==> src/rtl/bus_scan_mux_if.sv <==
// Handshake and data bundle for bus_scan_mux.
// The consumer-side master drives the request; the mux is the slave.
interface bus_scan_mux_if #(
   parameter int WIDTH    = 16,
   parameter int CHANNELS = 16,
   parameter int SELW     = 4
);
   logic [CHANNELS*WIDTH-1:0] in_bus;
   logic [SELW-1:0]           sel;
   logic                      mode;
   logic                      start;
   logic                      out_ready;
   logic [WIDTH-1:0]          out_bus;
   logic [SELW-1:0]           out_sel;
   logic                      out_valid;
   logic                      busy;
   logic                      done;
   logic                      sel_err;

   modport master (
      output in_bus, sel, mode, start, out_ready,
      input  out_bus, out_sel, out_valid, busy, done, sel_err
   );

   modport slave (
      input  in_bus, sel, mode, start, out_ready,
      output out_bus, out_sel, out_valid, busy, done, sel_err
   );
endinterface

==> src/rtl/bus_scan_mux.sv <==
// Channel mux with single direct read or ordered scan of all channels.
// Output word is held under back-pressure and released on valid/ready.
module bus_scan_mux #(
   parameter int WIDTH    = 16,
   parameter int CHANNELS = 16,
   parameter int SELW     = 4
) (
   input logic clk,
   input logic reset,
   bus_scan_mux_if.slave bus
);
   typedef enum logic {IDLE, XFER} state_t;

   localparam logic [SELW-1:0] LAST = SELW'(CHANNELS - 1);

   state_t           state;
   state_t           nextState;
   logic             scanMode;
   logic [SELW-1:0]  scanIdx;
   logic [WIDTH-1:0] outBus;
   logic [SELW-1:0]  outSel;
   logic             outValid;
   logic             doneQ;
   logic             selErr;

   logic             load;
   logic             finish;
   logic             badSel;
   logic [SELW-1:0]  loadIdx;
   logic [WIDTH-1:0] loadData;

   // Next state, capture request and completion decode
   always_comb begin
      nextState = state;
      load      = 1'b0;
      finish    = 1'b0;
      badSel    = 1'b0;
      loadIdx   = scanIdx + SELW'(1);
      case (state)
         IDLE: begin
            if (bus.start) begin
               nextState = XFER;
               load      = 1'b1;
               loadIdx   = bus.mode ? '0 : bus.sel;
               badSel    = !bus.mode &&
                           (32'(bus.sel) >= 32'(CHANNELS));
            end
         end
         XFER: begin
            if (outValid && bus.out_ready) begin
               if (scanMode && scanIdx != LAST) begin
                  load = 1'b1;
               end else begin
                  nextState = IDLE;
                  finish    = 1'b1;
               end
            end
         end
         default: nextState = IDLE;
      endcase
   end

   // Channel select; indices past the last channel read as zero
   always_comb begin
      loadData = '0;
      for (int k = 0; k < CHANNELS; k++) begin
         if (loadIdx == SELW'(k)) begin
            loadData = bus.in_bus[k*WIDTH +: WIDTH];
         end
      end
   end

   // State register
   always_ff @(posedge clk or posedge reset) begin
      if (reset) state <= IDLE;
      else       state <= nextState;
   end

   // Output word, scan index, done pulse and sticky error flag
   always_ff @(posedge clk or posedge reset) begin
      if (reset) begin
         outBus   <= '0;
         outSel   <= '0;
         outValid <= 1'b0;
         doneQ    <= 1'b0;
         selErr   <= 1'b0;
         scanMode <= 1'b0;
         scanIdx  <= '0;
      end else begin
         doneQ <= finish;
         if (load) begin
            outBus   <= loadData;
            outSel   <= loadIdx;
            outValid <= 1'b1;
            scanIdx  <= loadIdx;
         end else if (finish) begin
            outValid <= 1'b0;
         end
         if (state == IDLE && bus.start) scanMode <= bus.mode;
         if (badSel) selErr <= 1'b1;
      end
   end

   assign bus.out_bus   = outBus;
   assign bus.out_sel   = outSel;
   assign bus.out_valid = outValid;
   assign bus.done      = doneQ;
   assign bus.sel_err   = selErr;
   assign bus.busy      = (state == XFER);
endmodule
==> src/flat_wrapper.sv <==
// flat-port wrapper written by rule: the top's interface ports become plain ports
module bus_scan_mux_flat 
#(
   parameter int WIDTH    = 16,
   parameter int CHANNELS = 16,
   parameter int SELW     = 4
)
  (clk, reset, bus_in_bus, bus_sel, bus_mode, bus_start, bus_out_ready, bus_out_bus, bus_out_sel, bus_out_valid, bus_busy, bus_done, bus_sel_err);
  bus_scan_mux_if #(.WIDTH(WIDTH), .CHANNELS(CHANNELS), .SELW(SELW)) bus_i ();
  input logic clk;
  input logic reset;
  input wire logic [$bits(bus_i.in_bus)-1:0] bus_in_bus;
  input wire logic [$bits(bus_i.sel)-1:0] bus_sel;
  input wire logic [$bits(bus_i.mode)-1:0] bus_mode;
  input wire logic [$bits(bus_i.start)-1:0] bus_start;
  input wire logic [$bits(bus_i.out_ready)-1:0] bus_out_ready;
  output wire logic [$bits(bus_i.out_bus)-1:0] bus_out_bus;
  output wire logic [$bits(bus_i.out_sel)-1:0] bus_out_sel;
  output wire logic [$bits(bus_i.out_valid)-1:0] bus_out_valid;
  output wire logic [$bits(bus_i.busy)-1:0] bus_busy;
  output wire logic [$bits(bus_i.done)-1:0] bus_done;
  output wire logic [$bits(bus_i.sel_err)-1:0] bus_sel_err;
  assign bus_i.in_bus = bus_in_bus;
  assign bus_i.sel = bus_sel;
  assign bus_i.mode = bus_mode;
  assign bus_i.start = bus_start;
  assign bus_i.out_ready = bus_out_ready;
  assign bus_out_bus = bus_i.out_bus;
  assign bus_out_sel = bus_i.out_sel;
  assign bus_out_valid = bus_i.out_valid;
  assign bus_busy = bus_i.busy;
  assign bus_done = bus_i.done;
  assign bus_sel_err = bus_i.sel_err;
  bus_scan_mux #(.WIDTH(WIDTH), .CHANNELS(CHANNELS), .SELW(SELW)) u_core (.clk(clk), .reset(reset), .bus(bus_i));
endmodule
==> config.mk <==
export PLATFORM = ihp-sg13g2
export DESIGN_NAME = bus_scan_mux_flat
export DESIGN_NICKNAME = d
export VERILOG_FILES = /design/src/rtl/bus_scan_mux_if.sv /design/src/rtl/bus_scan_mux.sv /design/src/flat_wrapper.sv
export SDC_FILE = /design/constraint.sdc
export NUM_CORES = 1
export LEC_CHECK = 0
export BUFFER_PORTS_ARGS = -buffer_cell sg13g2_buf_2
export CAP_MARGIN = 30
export CORE_MARGIN = 35
export CORE_UTILIZATION = 48
export CTS_BUF_LIST = sg13g2_buf_16
export DETAILED_ROUTE_END_ITERATION = 7
export GPL_ROUTABILITY_DRIVEN = 0
export PLACE_DENSITY = 0.89
export SYNTH_ARGS = -nofsm -noshare
export SYNTH_HDL_FRONTEND = slang
export SYNTH_SLANG_ARGS = --single-unit
==> constraint.sdc <==
create_clock -name clk -period 2.55 [get_ports clk]
set_input_delay 0.3825 -clock clk [delete_from_list [all_inputs] [get_ports clk]]
set_output_delay 0.3825 -clock clk [all_outputs]
set_load 0.05 [all_outputs]
Word-level counts from Yosys, hierarchy flattened --
Cells that the tools add are included.
Operators by class: add/subtract/negate cells 1, equality and inequality tests 16, multiplexer cells 30, bitwise operators 1, reduce and logical (&&, ||, !) cells 5
Operator list (number):
- $mux W16 | 16
- $eq A4 B4 Y1 const B | 8
- $eq A4 B3 Y1 const B | 4
- $mux W4 | 3
- $mux W1 | 9
- $eq A4 B2 Y1 const B | 2
- $add A4 B1 Y4 const B | 1
- $eq A4 B1 Y1 const B | 1
- $logic_not A4 Y1 | 1
- $ne A4 B4 Y1 const B | 1
- $pmux W1 S2 | 2
- $logic_and A1 B1 Y1 | 3
- $reduce_bool A2 Y1 | 1
- $not A1 Y1 | 1
Storage, ports and cells: bits in registers 24, output and inout bits 24, word-level logic and storage cells 59

Logic depth before layout (Yosys ltp) --
Gate-level depths: netlist of run 1.
word-level depth 20, depth in mapped cells 11, gate-level depth less buffers 7

Worst setup path after synthesis of run 1 --
No wires, ideal clock.
path type register -> register, start point register u_core.scanIdx[1], end point register u_core.outBus[11] (netlist: u_core.bus.out_bus[11]), arrival 1.458 ns, required time 2.422 ns, path slack 0.964 ns, cell stages (with the launch flop) 10, cell sequence dfrbpq_1 > nand3_1 > xnor2_1 > a22oi_1 > buf_8 > and2_1 > buf_4 > a221oi_1 > and4_1 > a22oi_1
On the way: word-level cells in the longest chain between the ends 20, elaborated cells between the ends (all ways) 40, those cells by class add/sub (1); eq/ne (16); mux (21); reduce/logical (2)
RTL lines:
- start: declaration | line bus_scan_mux.sv:19 | logic [SELW-1:0] scanIdx;
- start signal: assignment | line bus_scan_mux.sv:95 | scanIdx <= loadIdx;
- $add A4 B1 Y4 | line bus_scan_mux.sv:38 | loadIdx = scanIdx + SELW'(1);
- $mux W4 | line bus_scan_mux.sv:41 | if (bus.start) begin
- $mux W4 | line bus_scan_mux.sv:39 | case (state)
- $logic_not A4 Y1 | line bus_scan_mux.sv:67 | if (loadIdx == SELW'(k)) begin
- $mux W16 (16 in a row) | line bus_scan_mux.sv:67
- end signal: assignment | line bus_scan_mux.sv:92 | outBus <= loadData;
- end: declaration | line bus_scan_mux.sv:20 | logic [WIDTH-1:0] outBus;
Several ways; a longest one is shown, not always the timed one. A chain may end at the register's enable or synchronous reset.

Final worst setup path of run 1 --
start point input port bus_start, end point register u_core.outBus[15] (netlist: u_core.bus.out_bus[15])
On the way: word-level cells in the longest chain between the ends 19, elaborated cells between the ends (all ways) 36, those cells by class eq/ne (15); mux (20); reduce/logical (1)
RTL lines:
- start: declaration | line flat_wrapper.sv:15 | input wire logic [$bits(bus_i.start)-1:0] bus_start;
- $mux W4 | line bus_scan_mux.sv:41
- $mux W4 | line bus_scan_mux.sv:39
- $logic_not A4 Y1 | line bus_scan_mux.sv:67
- $mux W16 (16 in a row) | line bus_scan_mux.sv:67
Several ways; a longest one is shown, not always the timed one.

==> results of run 1 <==
## stage by stage
step | utilization [%] | cells | power (W) | instance area (µm²)
final | 70.8 | 807 | 0.00378 | 8790
after global routing | 70.8 | 807 | 0.00391 | 8790
after CTS | 70.8 | 807 | 0.00367 | 8790
after detailed placement | 68.9 | 802 | 0.00326 | 8560
after global placement | 68.9 | 802 | 0.00320 | 8560
after floorplan | - | 511 | 0.00256 | 6170
## kinds of logic after synthesis
| family | count (synthesis) | synth area share [%] |
|---|---|---|
| AO/OA/AOI/OAI | 166 | 29.4 |
| AND/OR/NAND/NOR | 223 | 34.1 |
| flip-flops | 24 | 19.1 |
| buffers and inverters | 81 | 12.7 |
| XOR/XNOR | 2 | 0.471 |
| other | 1 | 0.118 |
| multiplexers | 14 | 4.15 |
## synth_stat cells
cell type | instances | area [µm²]
sg13g2_o21ai_1 | 39 | 354
sg13g2_nand3b_1 | 4 | 50.8
sg13g2_nor2b_1 | 7 | 63.5
sg13g2_dfrbpq_1 | 24 | 1180
sg13g2_nor4_2 | 2 | 43.5
sg13g2_nor2_2 | 1 | 10.9
sg13g2_nor2_1 | 20 | 145
sg13g2_buf_4 | 19 | 276
sg13g2_nand2b_1 | 6 | 54.4
sg13g2_mux2_1 | 13 | 236
sg13g2_nor4_1 | 9 | 98.0
sg13g2_nand3_1 | 29 | 263
sg13g2_a22oi_1 | 69 | 749
sg13g2_nand2_2 | 3 | 32.7
sg13g2_buf_1 | 12 | 87.1
sg13g2_buf_2 | 16 | 145
sg13g2_a21o_1 | 11 | 140
sg13g2_and4_1 | 12 | 174
sg13g2_a21oi_2 | 1 | 14.5
sg13g2_or2_1 | 3 | 27.2
sg13g2_and3_1 | 15 | 191
sg13g2_and2_1 | 23 | 209
sg13g2_a21oi_1 | 21 | 191
sg13g2_nand2b_2 | 1 | 14.5
sg13g2_buf_8 | 5 | 118
sg13g2_a221oi_1 | 25 | 363
sg13g2_nand2_1 | 59 | 428
sg13g2_nand4_1 | 15 | 163
sg13g2_tielo | 1 | 7.26
sg13g2_mux2_2 | 1 | 20.0
sg13g2_nor2b_2 | 1 | 12.7
sg13g2_inv_1 | 29 | 158
sg13g2_nor3_1 | 12 | 109
sg13g2_xnor2_1 | 2 | 29.0
sg13g2_or4_1 | 1 | 14.5
## state kept, by name, summed over array words and instances (netlist names)
name                  count
u_core.bus.busy           1
u_core.scanIdx            4
u_core.bus.out_valid      1
u_core.bus.done           1
u_core.bus.out_bus       16
u_core.scanMode           1
## cell type report
type / count / share of cell area [%]
Tie cell: 1 / 0.0826
Timing Repair Buffer: 343 / 34.3
Multi-Input combinational cell: 405 / 47.8
Sequential cell: 24 / 13.4
Inverter: 29 / 1.80
Clock buffer: 5 / 2.58
## power groups by stage
| stage | Combinational (W) | Clock, W | Sequential (W) |
|---|---|---|---|
| 5_1_grt | 0.00266 | 0.000418 | 0.000833 |
| 4_1_cts | 0.00245 | 0.000405 | 0.000821 |
| 6_report | 0.00255 | 0.000409 | 0.000825 |
| 3_5_place_dp | 0.00244 | 0 | 0.000821 |
| 2_1_floorplan | 0.00150 | 0 | 0.00106 |
| 3_3_place_gp | 0.00238 | 0 | 0.000820 |
## final timing paths
path	startpoint	endpoint	slack, ps	cells after the start
worst min register to register	u_core.bus.out_bus[0]$_DFFE_PP0P_	u_core.bus.out_bus[0]$_DFFE_PP0P_	300	2
worst min-delay path	u_core.bus.out_bus[0]$_DFFE_PP0P_	u_core.bus.out_bus[0]$_DFFE_PP0P_	300	2
worst max-delay path	bus_start	u_core.bus.out_bus[15]$_DFFE_PP0P_	320	11
max in group asynchronous	reset	u_core.bus.out_bus[15]$_DFFE_PP0P_	1470	4
min in group asynchronous	reset	u_core.bus.out_bus[9]$_DFFE_PP0P_	470	2
worst max register to register	u_core.bus.busy$_DFF_PP0_	u_core.bus.out_bus[15]$_DFFE_PP0P_	330	10
## per-layer routing
metal,up-vias,wire length [µm]
Metal4,27,3140
Metal2,2615,15500
Metal1,2516,-
Metal3,534,15700
Metal5,-,176
## worst reg2reg max path, delay by kind of cell (launching register included)
family	cells	stage delay, ps
compound gates	3	350
flops	1	220
simple gates	4	880
buf+inv	3	650
==> metrics.log, run 1 <==
[metrics] worst-case setup margin in the final layout: 318 ps
[metrics] share of the cycle needed by the critical path after routing: 87.5%
[metrics] element type at the critical path start: primary input
[metrics] wire length of the first global-routing pass: 46,200 µm
[metrics] number of antenna violations at the first check in global routing: 0
[metrics] clock network power share: 10.8%
[metrics] hold bufs inserted after CTS: 0
[metrics] max_cap viols: 0
[metrics] leakage power summed over all cells: 284 nW
[metrics] layout cell share with drive strength beyond 1: 37.9%
[metrics] post-placement setup slack: 262 ps
[metrics] total count of max-transition violations in the final report: 0
[metrics] initial core utilization: around 50%
[metrics] crit-path max cell delay: 440 ps
[metrics] worst-case vdd ir drop: 14.6 mV
[metrics] Final min period: 2230 ps
[metrics] Synth Net Count: 776
[metrics] number of vias after detailed routing: 5,692
[metrics] Metal4 global-route usage: less than 1%
[metrics] DRC violations left: 0
[metrics] setup violation total in the final timing report: 0
[metrics] unrepaired setup endpoints after global routing: false
[metrics] crit path DAT: 2240 ps
[metrics] Starting DRT DRC Count: 529
[metrics] Total Negative Setup Slacks: 0 ps
[metrics] number of rows in the core area: 29
[metrics] TritonCTS buffer count: 5
[metrics] kind of cell with the highest combined delay on the critical path: simple AND/OR/NAND/NOR gates
[metrics] Setup Crit Path Kind: primary input to flip-flop
[metrics] Ant. Diodes: 0
[metrics] clock input transition at the sequential cells of the worst setup and hold paths: around 20 ps
[metrics] antenna-violating nets left: 0
[metrics] Internal Power: 0.00189 W
[metrics] area taken by multi-input logic gates: 4200 µm²
[metrics] combined flip-flop and latch cell area: 1180 µm²
[metrics] CTS root buffer: sg13g2_buf_16
[metrics] Fin Clk Skew: 2.84 ps
[metrics] maximum root-to-sink buffer count: 2
[metrics] summed instance area of the synthesized netlist: 6170 µm²
[metrics] vertical extent of the die: 183 µm
[metrics] Avg Inst Size Synth: 12.1 µm²
[metrics] final count of hold timing violations: 0
[metrics] Gates resized, CTS repair: 0
[metrics] cell-by-cell listing of the critical path: buf_2, nand2b_2, buf_1, buf_1, nor2_1, nor2_1, buf_1, nand2_1, o21ai_1, a221oi_1, a22oi_1
[metrics] detailed-route wire length per cell: 42.7 µm
[metrics] placeable core area: 12,400 µm²
[metrics] number of buffer and inverter stages on the critical path: 4
[metrics] combinational group share of total power: 67.4%
[metrics] portion of the post-synthesis area used by sequential elements: 19.1%
[metrics] count of TritonRoute iterations in the first routing pass: 5
[metrics] Metal2 routing resource usage after global routing: 30.4%
[metrics] most used cells in the layout excluding fill and tap cells: sg13g2_buf_2 (291), sg13g2_a22oi_1 (69), sg13g2_nand2_1 (59)
[metrics] count of input and output buffers: 287
[metrics] CTS tree: built
[metrics] Setup crit end kind: flip-flop
[metrics] maximum achievable frequency: 0.448 GHz
[metrics] global routing's busiest layer: Metal2
[metrics] CTS sink count: 24
[metrics] x dimension of the die: 183 µm
[metrics] tap cells: 0
[metrics] run status: complete, no violations
[metrics] HPWL Detailed: 30,300 µm
[metrics] area growth from synthesis to final layout: 42.4%
[metrics] GRT Total Usage: 12.8%
[metrics] maximum net fanout on the critical path: 8
[metrics] latest clock arrival within the worst-skew pair: 140 ps
[metrics] most common cell after layout, fill and taps aside: sg13g2_buf_2
[metrics] max-slew headroom at the worst pin: 72.2%
[metrics] count of H-tree levels built during CTS: 2
[metrics] largest net degree at the start of global routing: 9
[metrics] relative contribution of sequential cells to total power: 21.8%
[metrics] distinct cell type count of the synthesized netlist: 35
[metrics] number of instances in the synthesized netlist: a little over 500
[metrics] Final Net Count: 1,074
[metrics] number of primary I/O pins: 289
[metrics] net switching power of the design: 0.00190 W
[metrics] fill count: 653
[metrics] fraction of power spent switching nets: 50.1%
[metrics] number of flip-flops and latches in the synthesized netlist: 24
[metrics] global route total overflow: 0
[metrics] cell occurring most often along the worst timing path: sg13g2_buf_1
[metrics] Pwr per Cell Area: 431 nW/µm²
[metrics] via count of the first global-routing pass: 5,417
[metrics] Routed WL: 34,500 µm
[metrics] worst hold-check slack: 301 ps
[metrics] Worst Tran Pin Value: 697 ps
[metrics] Hold WC Path Type: flip-flop to flip-flop
[metrics] warning count from the yosys run: 1
[metrics] pins over their fanout limit: 0
[metrics] CP max stage cell: sg13g2_nor2_1
[metrics] Metal3 routing resource usage after global routing: 21.1%
[metrics] vias per cell: 7.05
[metrics] required time of the worst setup path: 2560 ps
[metrics] area enclosed by the die boundary: 33,600 µm²
[metrics] number of setup buffers added after CTS: 0
Power figures use the tool's default switching activity.
==> run 2: changes to the inputs <==
--- a/config.mk
+++ b/config.mk
@@ -5,14 +5,16 @@
 export SDC_FILE = /design/constraint.sdc
 export NUM_CORES = 1
 export LEC_CHECK = 0
-export BUFFER_PORTS_ARGS = -buffer_cell sg13g2_buf_2
 export CAP_MARGIN = 30
+export CELL_PAD_IN_SITES_DETAIL_PLACEMENT = 0
+export CELL_PAD_IN_SITES_GLOBAL_PLACEMENT = 1
 export CORE_MARGIN = 35
-export CORE_UTILIZATION = 48
+export CORE_UTILIZATION = 49
 export CTS_BUF_LIST = sg13g2_buf_16
 export DETAILED_ROUTE_END_ITERATION = 7
+export DONT_BUFFER_PORTS = 1
 export GPL_ROUTABILITY_DRIVEN = 0
-export PLACE_DENSITY = 0.89
+export PLACE_DENSITY_LB_ADDON = 0.1
 export SYNTH_ARGS = -nofsm -noshare
 export SYNTH_HDL_FRONTEND = slang
 export SYNTH_SLANG_ARGS = --single-unit
==> run 2 against run 1 <==
Non-clock buffer count decreased by 284. Power decreased by 7.0%. Final area decreased by 29%. Worst setup slack improved by 110 ps. First-iteration DRC count decreased by 17%. Worst hold slack improved by 3.3 ps. Combinational power decreased by 20%. Utilization decreased by 18 points.
==> metrics.log, run 2 (synthesis results as in run 1) <==
[metrics] Largest register FFs: 16 (unchanged)
[metrics] Routed WL: 31,300 µm (-9.1%)
[metrics] detailed-route wire length per cell: 59.9 µm (+40%)
[metrics] share of the cycle needed by the critical path after routing: 83.1% (-4.4 points)
[metrics] Pwr per Cell Area: 567 nW/µm² (+32%)
[metrics] initial core utilization: 52.1% (+2.4 points)
[metrics] clock input transition at the sequential cells of the worst setup and hold paths: 20 ps (about the same)
[metrics] crit-path max cell delay: 480 ps (+40 ps)
[metrics] HPWL Detailed: 27,700 µm (-8.8%)
[metrics] area growth from synthesis to final layout: 0.618%
[metrics] vias per cell: 8.29 (+18%)
[metrics] crit path DAT: 2120 ps (-120 ps)
[metrics] max_cap viols: 0 (unchanged)
[metrics] CTS sink count: 24 (unchanged)
[metrics] wire length of the first global-routing pass: 41,000 µm (-11%)
[metrics] maximum achievable frequency: 0.472 GHz (+5.3%)
[metrics] GRT Total Usage: 11.9% (-0.98 points)
[metrics] CTS tree: built
[metrics] max-slew headroom at the worst pin: 77.1% (+4.9 points)
[metrics] most common cell after layout, fill and taps aside: sg13g2_a22oi_1
[metrics] unrepaired setup endpoints after global routing: false
[metrics] pins over their fanout limit: 0 (unchanged)
[metrics] maximum net fanout on the critical path: 8 (unchanged)
[metrics] CTS root buffer: sg13g2_buf_16
[metrics] global route total overflow: 0 (unchanged)
[metrics] number of vias after detailed routing: 4,338 (-24%)
[metrics] layout cell share with drive strength beyond 1: 3.82% (-34 points)
[metrics] number of primary I/O pins: 289 (unchanged)
[metrics] hold bufs inserted after CTS: 0 (unchanged)
[metrics] required time of the worst setup path: 2550 ps (about the same)
[metrics] Ant. Diodes: 0 (unchanged)
[metrics] count of H-tree levels built during CTS: 2 (unchanged)
[metrics] CP max stage cell: sg13g2_nor4_2
[metrics] x dimension of the die: 182 µm (-0.63%)
[metrics] Fin Clk Skew: 1.44 ps (-1.40 ps)
[metrics] largest net degree at the start of global routing: 13 (+4)
[metrics] count of TritonRoute iterations in the first routing pass: 5 (unchanged)
[metrics] Total Negative Setup Slacks: 0 ps (unchanged)
[metrics] R2R cell count: 9 (-1)
[metrics] Starting DRT DRC Count: 437 (-17%)
[metrics] Final Net Count: 790 (-26%)
[metrics] Setup Crit Path Kind: flip-flop to flip-flop
[metrics] placeable core area: 11,800 µm² (-4.7%)
[metrics] number of rows in the core area: 28 (-3.4%)
[metrics] worst-case vdd ir drop: 8.73 mV (-40%)
[metrics] number of antenna violations at the first check in global routing: 0 (unchanged)
[metrics] Final min period: 2120 ps (-113 ps)
[metrics] Final Core Density: 52.4% (-18 points)
[metrics] count of input and output buffers: 0 (-100%)
[metrics] Layout Cells excl Fill: 523 (-35%)
[metrics] Hold WC Path Type: flip-flop to flip-flop
[metrics] vertical extent of the die: 182 µm (-0.63%)
[metrics] final count of hold timing violations: 0 (unchanged)
[metrics] Gates resized, CTS repair: 0 (unchanged)
[metrics] Worst Tran Pin Value: 575 ps (-122 ps)
[metrics] number of setup buffers added after CTS: 0 (unchanged)
[metrics] hold depth: 1 (-1)
[metrics] Setup crit end kind: flip-flop
[metrics] element type at the critical path start: flip-flop
[metrics] via count of the first global-routing pass: 4,285 (-21%)
[metrics] count of placed standard cells including taps: 518 (-35%)
[metrics] maximum root-to-sink buffer count: 2 (unchanged)
[metrics] setup violation total in the final timing report: 0 (unchanged)
[metrics] TritonCTS buffer count: 5 (unchanged)
[metrics] most used cells in the layout excluding fill and tap cells: sg13g2_a22oi_1 (69), sg13g2_nand2_1 (59), sg13g2_buf_1 (54)
[metrics] tap cells: 0 (unchanged)
[metrics] run status: complete, no violations
[metrics] latest clock arrival within the worst-skew pair: 140 ps (about the same)
[metrics] antenna-violating nets left: 0 (unchanged)
[metrics] cell-by-cell listing of the critical path: buf_1, a21o_1, a21o_1, nand2_2, nor4_2, buf_2, a22oi_1, and3_1, a22oi_1
[metrics] area enclosed by the die boundary: 33,200 µm² (-1.3%)
[metrics] total count of max-transition violations in the final report: 0 (unchanged)
[metrics] DRC violations left: 0 (unchanged)
[metrics] leakage power summed over all cells: 367 nW (+29%)
-- run 2: cell types whose count changed in the layout (fill, tap and decap cells not counted), sizes merged --
cell and delta:
buf -284
-- run 2: final timing paths --
check | from | to | slack [ps]
max in group asynchronous | reset | u_core.bus.out_bus[6]$_DFFE_PP0P_ | 1520
worst max register to register | u_core.scanIdx[1]$_DFFE_PP0P_ | u_core.bus.out_bus[9]$_DFFE_PP0P_ | 430
worst min register to register | u_core.scanMode$_DFFE_PP0P_ | u_core.bus.done$_DFF_PP0_ | 300
worst min-delay path | u_core.scanMode$_DFFE_PP0P_ | u_core.bus.done$_DFF_PP0_ | 300
worst max-delay path | u_core.scanIdx[1]$_DFFE_PP0P_ | u_core.bus.out_bus[9]$_DFFE_PP0P_ | 430
min in group asynchronous | reset | u_core.bus.done$_DFF_PP0_ | 460
-- run 2: area by class of cell --
class	count	area (µm²)
Inverter	29	158
Tie cell	1	7.26
Timing Repair Buffer	59	437
Fill cell	744	5630
Multi-Input combinational cell	405	4200
Clock buffer	5	227
Sequential cell	24	1180
-- run 2: critical path, delay by kind of cell (launching register included) --
| kind | cells | cell delay [ps] |
|---|---|---|
| AO/OA/AOI/OAI | 4 | 560 |
| flip-flops | 1 | 200 |
| buffers and inverters | 2 | 420 |
| AND/OR/NAND/NOR | 3 | 800 |
-- run 2: power breakdown --
group	total (W)	switching, W	internal [W]
registers	0.00106	0.000316	0.000741
clock network	0.000409	0.000123	0.000286
logic	0.00205	0.00136	0.000693
-- run 2: through the flow --
step | cell area (µm²) | setup slack, ps | hold WS (ps) | total power (W)
2_1_floorplan | 6170 | 964 | 263 | 0.00256
3_3_place_gp | 5980 | 400 | 290 | 0.00302
3_5_place_dp | 5980 | 366 | 294 | 0.00305
4_1_cts | 6210 | 514 | 300 | 0.00346
5_1_grt | 6210 | 331 | 315 | 0.00369
6_report | 6210 | 430 | 305 | 0.00352
-- run 2: per-layer routing --
layer   track usage (%)  up-vias  share of wire [%]  routed length, µm
Metal3             22.2      207                 53              16600
Metal5                0        -              0.093                 29
Metal2             25.4     2173                 43              13400
Metal4                0        4                4.2               1300
Metal1                -     1954                  -                  -
==> run 3: changes to the inputs <==
--- a/config.mk
+++ b/config.mk
@@ -5,11 +5,12 @@
 export SDC_FILE = /design/constraint.sdc
 export NUM_CORES = 1
 export LEC_CHECK = 0
+export ABC_AREA = 1
 export CAP_MARGIN = 30
 export CELL_PAD_IN_SITES_DETAIL_PLACEMENT = 0
 export CELL_PAD_IN_SITES_GLOBAL_PLACEMENT = 1
 export CORE_MARGIN = 35
-export CORE_UTILIZATION = 49
+export CORE_UTILIZATION = 40
 export CTS_BUF_LIST = sg13g2_buf_16
 export DETAILED_ROUTE_END_ITERATION = 7
 export DONT_BUFFER_PORTS = 1
==> constraint.sdc (replaced) <==
create_clock -name clk -period 1.82 [get_ports clk]
set_input_delay 0.273 -clock clk [delete_from_list [all_inputs] [get_ports clk]]
set_output_delay 0.273 -clock clk [all_outputs]
set_load 0.05 [all_outputs]
==> run 3 against run 2 <==
Flip-flop and latch count unchanged. Die area increased by 22%. Maximum frequency increased by 26%. Final cell count rose by 43%. Sequential power shrank 34%. Critical path depth is 7 higher. Worst hold slack lost 23 ps.
==> metrics.log, run 3 <==
[metrics] run status: complete, no violations
[metrics] kind of cell with the highest combined delay on the critical path: simple AND/OR/NAND/NOR gates
[metrics] final count of hold timing violations: 0 (unchanged)
[metrics] TritonCTS buffer count: 5 (unchanged)
[metrics] Final min period: 1680 ps (-443 ps)
[metrics] Layout Cells excl Fill: 750 (+43%)
[metrics] maximum net fanout on the critical path: 8 (unchanged)
[metrics] global route total overflow: 0 (unchanged)
[metrics] distinct cell type count of the synthesized netlist: 22 (-37%)
[metrics] Metal2 routing resource usage after global routing: 24.5% (-0.89 points)
[metrics] top cells by instance count after synthesis: sg13g2_nand2_1 (193), sg13g2_nand3_1 (168), sg13g2_nand4_1 (65), sg13g2_nor2b_1 (52), sg13g2_nor2_1 (41)
[metrics] clock input transition at the sequential cells of the worst setup and hold paths: 20 ps (about the same)
[metrics] max-slew headroom at the worst pin: 88.3% (+11 points)
[metrics] Final Core Density: 45.5% (-6.9 points)
[metrics] number of rows in the core area: 34 (+21%)
[metrics] latest clock arrival within the worst-skew pair: 130 ps (about the same)
[metrics] Setup Crit Path Kind: flip-flop to flip-flop
[metrics] count of placed standard cells including taps: 734 (+42%)
[metrics] wire length of the first global-routing pass: 43,400 µm (+5.8%)
[metrics] CTS root buffer: sg13g2_buf_16
[metrics] Worst Tran Pin Value: 293 ps (-282 ps)
[metrics] largest net degree at the start of global routing: 9 (-4)
[metrics] Final Net Count: 1,017 (+29%)
[metrics] Synth Net Count: 938 (+21%)
[metrics] number of flip-flops and latches in the synthesized netlist: 24 (unchanged)
[metrics] Fin Clk Skew: 1.43 ps (-0.0134 ps)
[metrics] count of H-tree levels built during CTS: 2 (unchanged)
[metrics] layout cell share with drive strength beyond 1: 9.47% (+5.6 points)
[metrics] number of primary I/O pins: 289 (unchanged)
[metrics] maximum achievable frequency: 0.596 GHz (+26%)
[metrics] via count of the first global-routing pass: 4,931 (+15%)
[metrics] detailed-route wire length per cell: 43.8 µm (-27%)
[metrics] Avg Inst Size Synth: 10.3 µm² (-15%)
[metrics] Largest register FFs: 16 (unchanged)
[metrics] fill count: 1,138 (+53%)
[metrics] Metal3 routing resource usage after global routing: 17.3% (-5.0 points)
[metrics] area taken by multi-input logic gates: 5000 µm² (+19%)
[metrics] setup violation total in the final timing report: 0 (unchanged)
[metrics] crit-path max cell delay: 210 ps (-270 ps)
[metrics] x dimension of the die: 201 µm (+11%)
[metrics] initial core utilization: 41.0% (-11 points)
[metrics] worst hold-check slack: 282 ps (-22.9 ps)
[metrics] Ant. Diodes: 0 (unchanged)
[metrics] area enclosed by the die boundary: 40,600 µm² (+22%)
[metrics] cell-by-cell listing of the critical path: inv_4, nand2_2, buf_2, nor2_2, nand2_2, nand2_2, buf_4, nor2_2, buf_8, buf_2, nand3_1, nand2_1, nor2b_1, nand3_1, nor2b_1, nor2b_1
[metrics] share of the synthesized area in the top cell type: 22.1% (+3.0 points)
[metrics] pins over their fanout limit: 0 (unchanged)
[metrics] summed instance area of the synthesized netlist: 6910 µm² (+12%)
[metrics] Hold WC Path Type: primary input to flip-flop
[metrics] HPWL Detailed: 29,600 µm (+7.1%)
[metrics] Setup crit end kind: flip-flop
[metrics] Starting DRT DRC Count: 452 (+3.4%)
[metrics] most common cell after layout, fill and taps aside: sg13g2_nand2_1
[metrics] element type at the critical path start: flip-flop
[metrics] share of the cycle needed by the critical path after routing: 92.1% (+9.0 points)
[metrics] vertical extent of the die: 201 µm (+11%)
[metrics] combined flip-flop and latch cell area: 1180 µm² (unchanged)
[metrics] tap cells: 0 (unchanged)
[metrics] count of input and output buffers: 0 (unchanged)
[metrics] placeable core area: 16,800 µm² (+42%)
[metrics] most used cells in the layout excluding fill and tap cells: sg13g2_nand2_1 (190), sg13g2_nand3_1 (168), sg13g2_buf_1 (93)
[metrics] number of vias after detailed routing: 5,085 (+17%)
[metrics] dominant register cell in the synthesized netlist: sg13g2_dfrbpq_1
[metrics] most common cell in the synthesized netlist: sg13g2_nand2_1
[metrics] required time of the worst setup path: 1840 ps (-710 ps)
[metrics] number of buffer and inverter stages on the critical path: 5 (+3)
[metrics] maximum root-to-sink buffer count: 2 (unchanged)
[metrics] CTS sink count: 24 (unchanged)
[metrics] worst-case vdd ir drop: 2.75 mV (-68%)
[metrics] area growth from synthesis to final layout: 11.0%
[metrics] DRC violations left: 0 (unchanged)
[metrics] leakage power summed over all cells: 592 nW (+61%)
[metrics] Pwr per Cell Area: 168 nW/µm² (-70%)
[metrics] Total Negative Setup Slacks: 0 ps (unchanged)
[metrics] Routed WL: 32,900 µm (+4.9%)
[metrics] CP max stage cell: sg13g2_dfrbpq_1
[metrics] Power, Total: 0.00129 W (-63%)
[metrics] antenna-violating nets left: 0 (unchanged)
[metrics] total count of max-transition violations in the final report: 0 (unchanged)
[metrics] warning count from the yosys run: 1 (unchanged)
[metrics] Metal4 global-route usage: 0.318% (+0.32 points)
[metrics] CTS tree: built
[metrics] cell type with the highest aggregate area in the netlist: sg13g2_nand3_1
[metrics] portion of the post-synthesis area used by sequential elements: 17.0% (-2.0 points)
[metrics] count of TritonRoute iterations in the first routing pass: 4 (-1)
[metrics] vias per cell: 6.78 (-18%)
[metrics] leading cell types by total area after synthesis: sg13g2_nand3_1 (22%), sg13g2_nand2_1 (20%), sg13g2_dfrbpq_1 (17%)
[metrics] crit path DAT: 1690 ps (-430 ps)
[metrics] GRT Total Usage: 10.3% (-1.5 points)
[metrics] global routing's busiest layer: Metal2
[metrics] number of instances in the synthesized netlist: 673 (+32%)
[metrics] max_cap viols: 0 (unchanged)
[metrics] number of antenna violations at the first check in global routing: 0 (unchanged)
-- run 3: cell count changes in the layout (fill, tap and decap cells not counted), sizes merged, moves of 17 or more --
cell,change
inv,-17
a221oi,-25
o21ai,-34
and2,-23
nand4,+50
buf,+74
nand3,+139
nor2,+25
nand2,+134
nor2b,+48
a22oi,-69
-- run 3: what timing repair did --
item / in CTS / in global routing
endpoints found under the hold margin: 0 / 0
hold buffers: 0 / 0
setup buffers: 2 / 9
pin swaps: 1 / 4
gates resized for setup: 0 / 19
setup endpoints to repair: 1 / 16
-- run 3: routing by layer --
metal	vias up	routed length, µm
Metal1	2463	-
Metal5	-	10
Metal4	8	1430
Metal2	2371	15900
Metal3	243	15600
-- run 3: metrics by stage --
stage | setup WS, ps | cell area (µm²)
after global placement | 5.04 | 7280
after detailed placement | -44.8 | 7280
after CTS | 23.4 | 7540
final | 143 | 7670
after global routing | -9.31 | 7670
after floorplan | 289 | 6910
-- run 3: worst paths after layout --
kind | start | to | slack, ps | depth (start not counted)
worst max-delay path | u_core.bus.busy$_DFF_PP0_ | u_core.bus.out_bus[11]$_DFFE_PP0P_ | 140 | 16
worst min-delay path | bus_mode | u_core.scanMode$_DFFE_PP0P_ | 280 | 2
worst max register to register | u_core.bus.busy$_DFF_PP0_ | u_core.bus.out_bus[11]$_DFFE_PP0P_ | 140 | 16
worst min register to register | u_core.scanMode$_DFFE_PP0P_ | u_core.bus.done$_DFF_PP0_ | 310 | 1
max in group asynchronous | reset | u_core.scanIdx[3]$_DFFE_PP0P_ | 990 | 3
min in group asynchronous | reset | u_core.bus.out_bus[9]$_DFFE_PP0P_ | 350 | 1
-- run 3: where the power goes --
| part | switching (W) | internal, W |
|---|---|---|
| clock | 0.000158 | 0.000400 |
| sequential | 0 | 0.000695 |
| combinational | 0.0000218 | 0.0000121 |
| total | 0.000180 | 0.00111 |
-- run 3: cells by family after synthesis --
| family | count (synthesis) | synth area share (%) |
|---|---|---|
| flops | 24 | 17.0 |
| other cells | 1 | 0.105 |
| compound gates | 13 | 1.89 |
| buf+inv | 73 | 11.2 |
| simple gates | 562 | 69.8 |
-- run 3: worst register-to-register path: stages, from the launching register on --
cell,delay [ps]
sg13g2_dfrbpq_1,210
sg13g2_inv_4,40
sg13g2_nand2_2,60
sg13g2_buf_2,100
sg13g2_nor2_2,100
sg13g2_nand2_2,70
sg13g2_nand2_2,70
sg13g2_buf_4,120
sg13g2_nor2_2,80
sg13g2_buf_8,120
sg13g2_buf_2,120
sg13g2_nand3_1,50
sg13g2_nand2_1,50
sg13g2_nor2b_1,60
sg13g2_nand3_1,140
sg13g2_nor2b_1,140
sg13g2_nor2b_1,50
-- run 3: final cells by class --
class                           count  area share [%]
Sequential cell                    24            15.3
Inverter                           12           0.923
Tie cell                            1          0.0947
Clock buffer                        5            2.96
Timing Repair Buffer              133            15.5
Multi-Input combinational cell    575            65.2
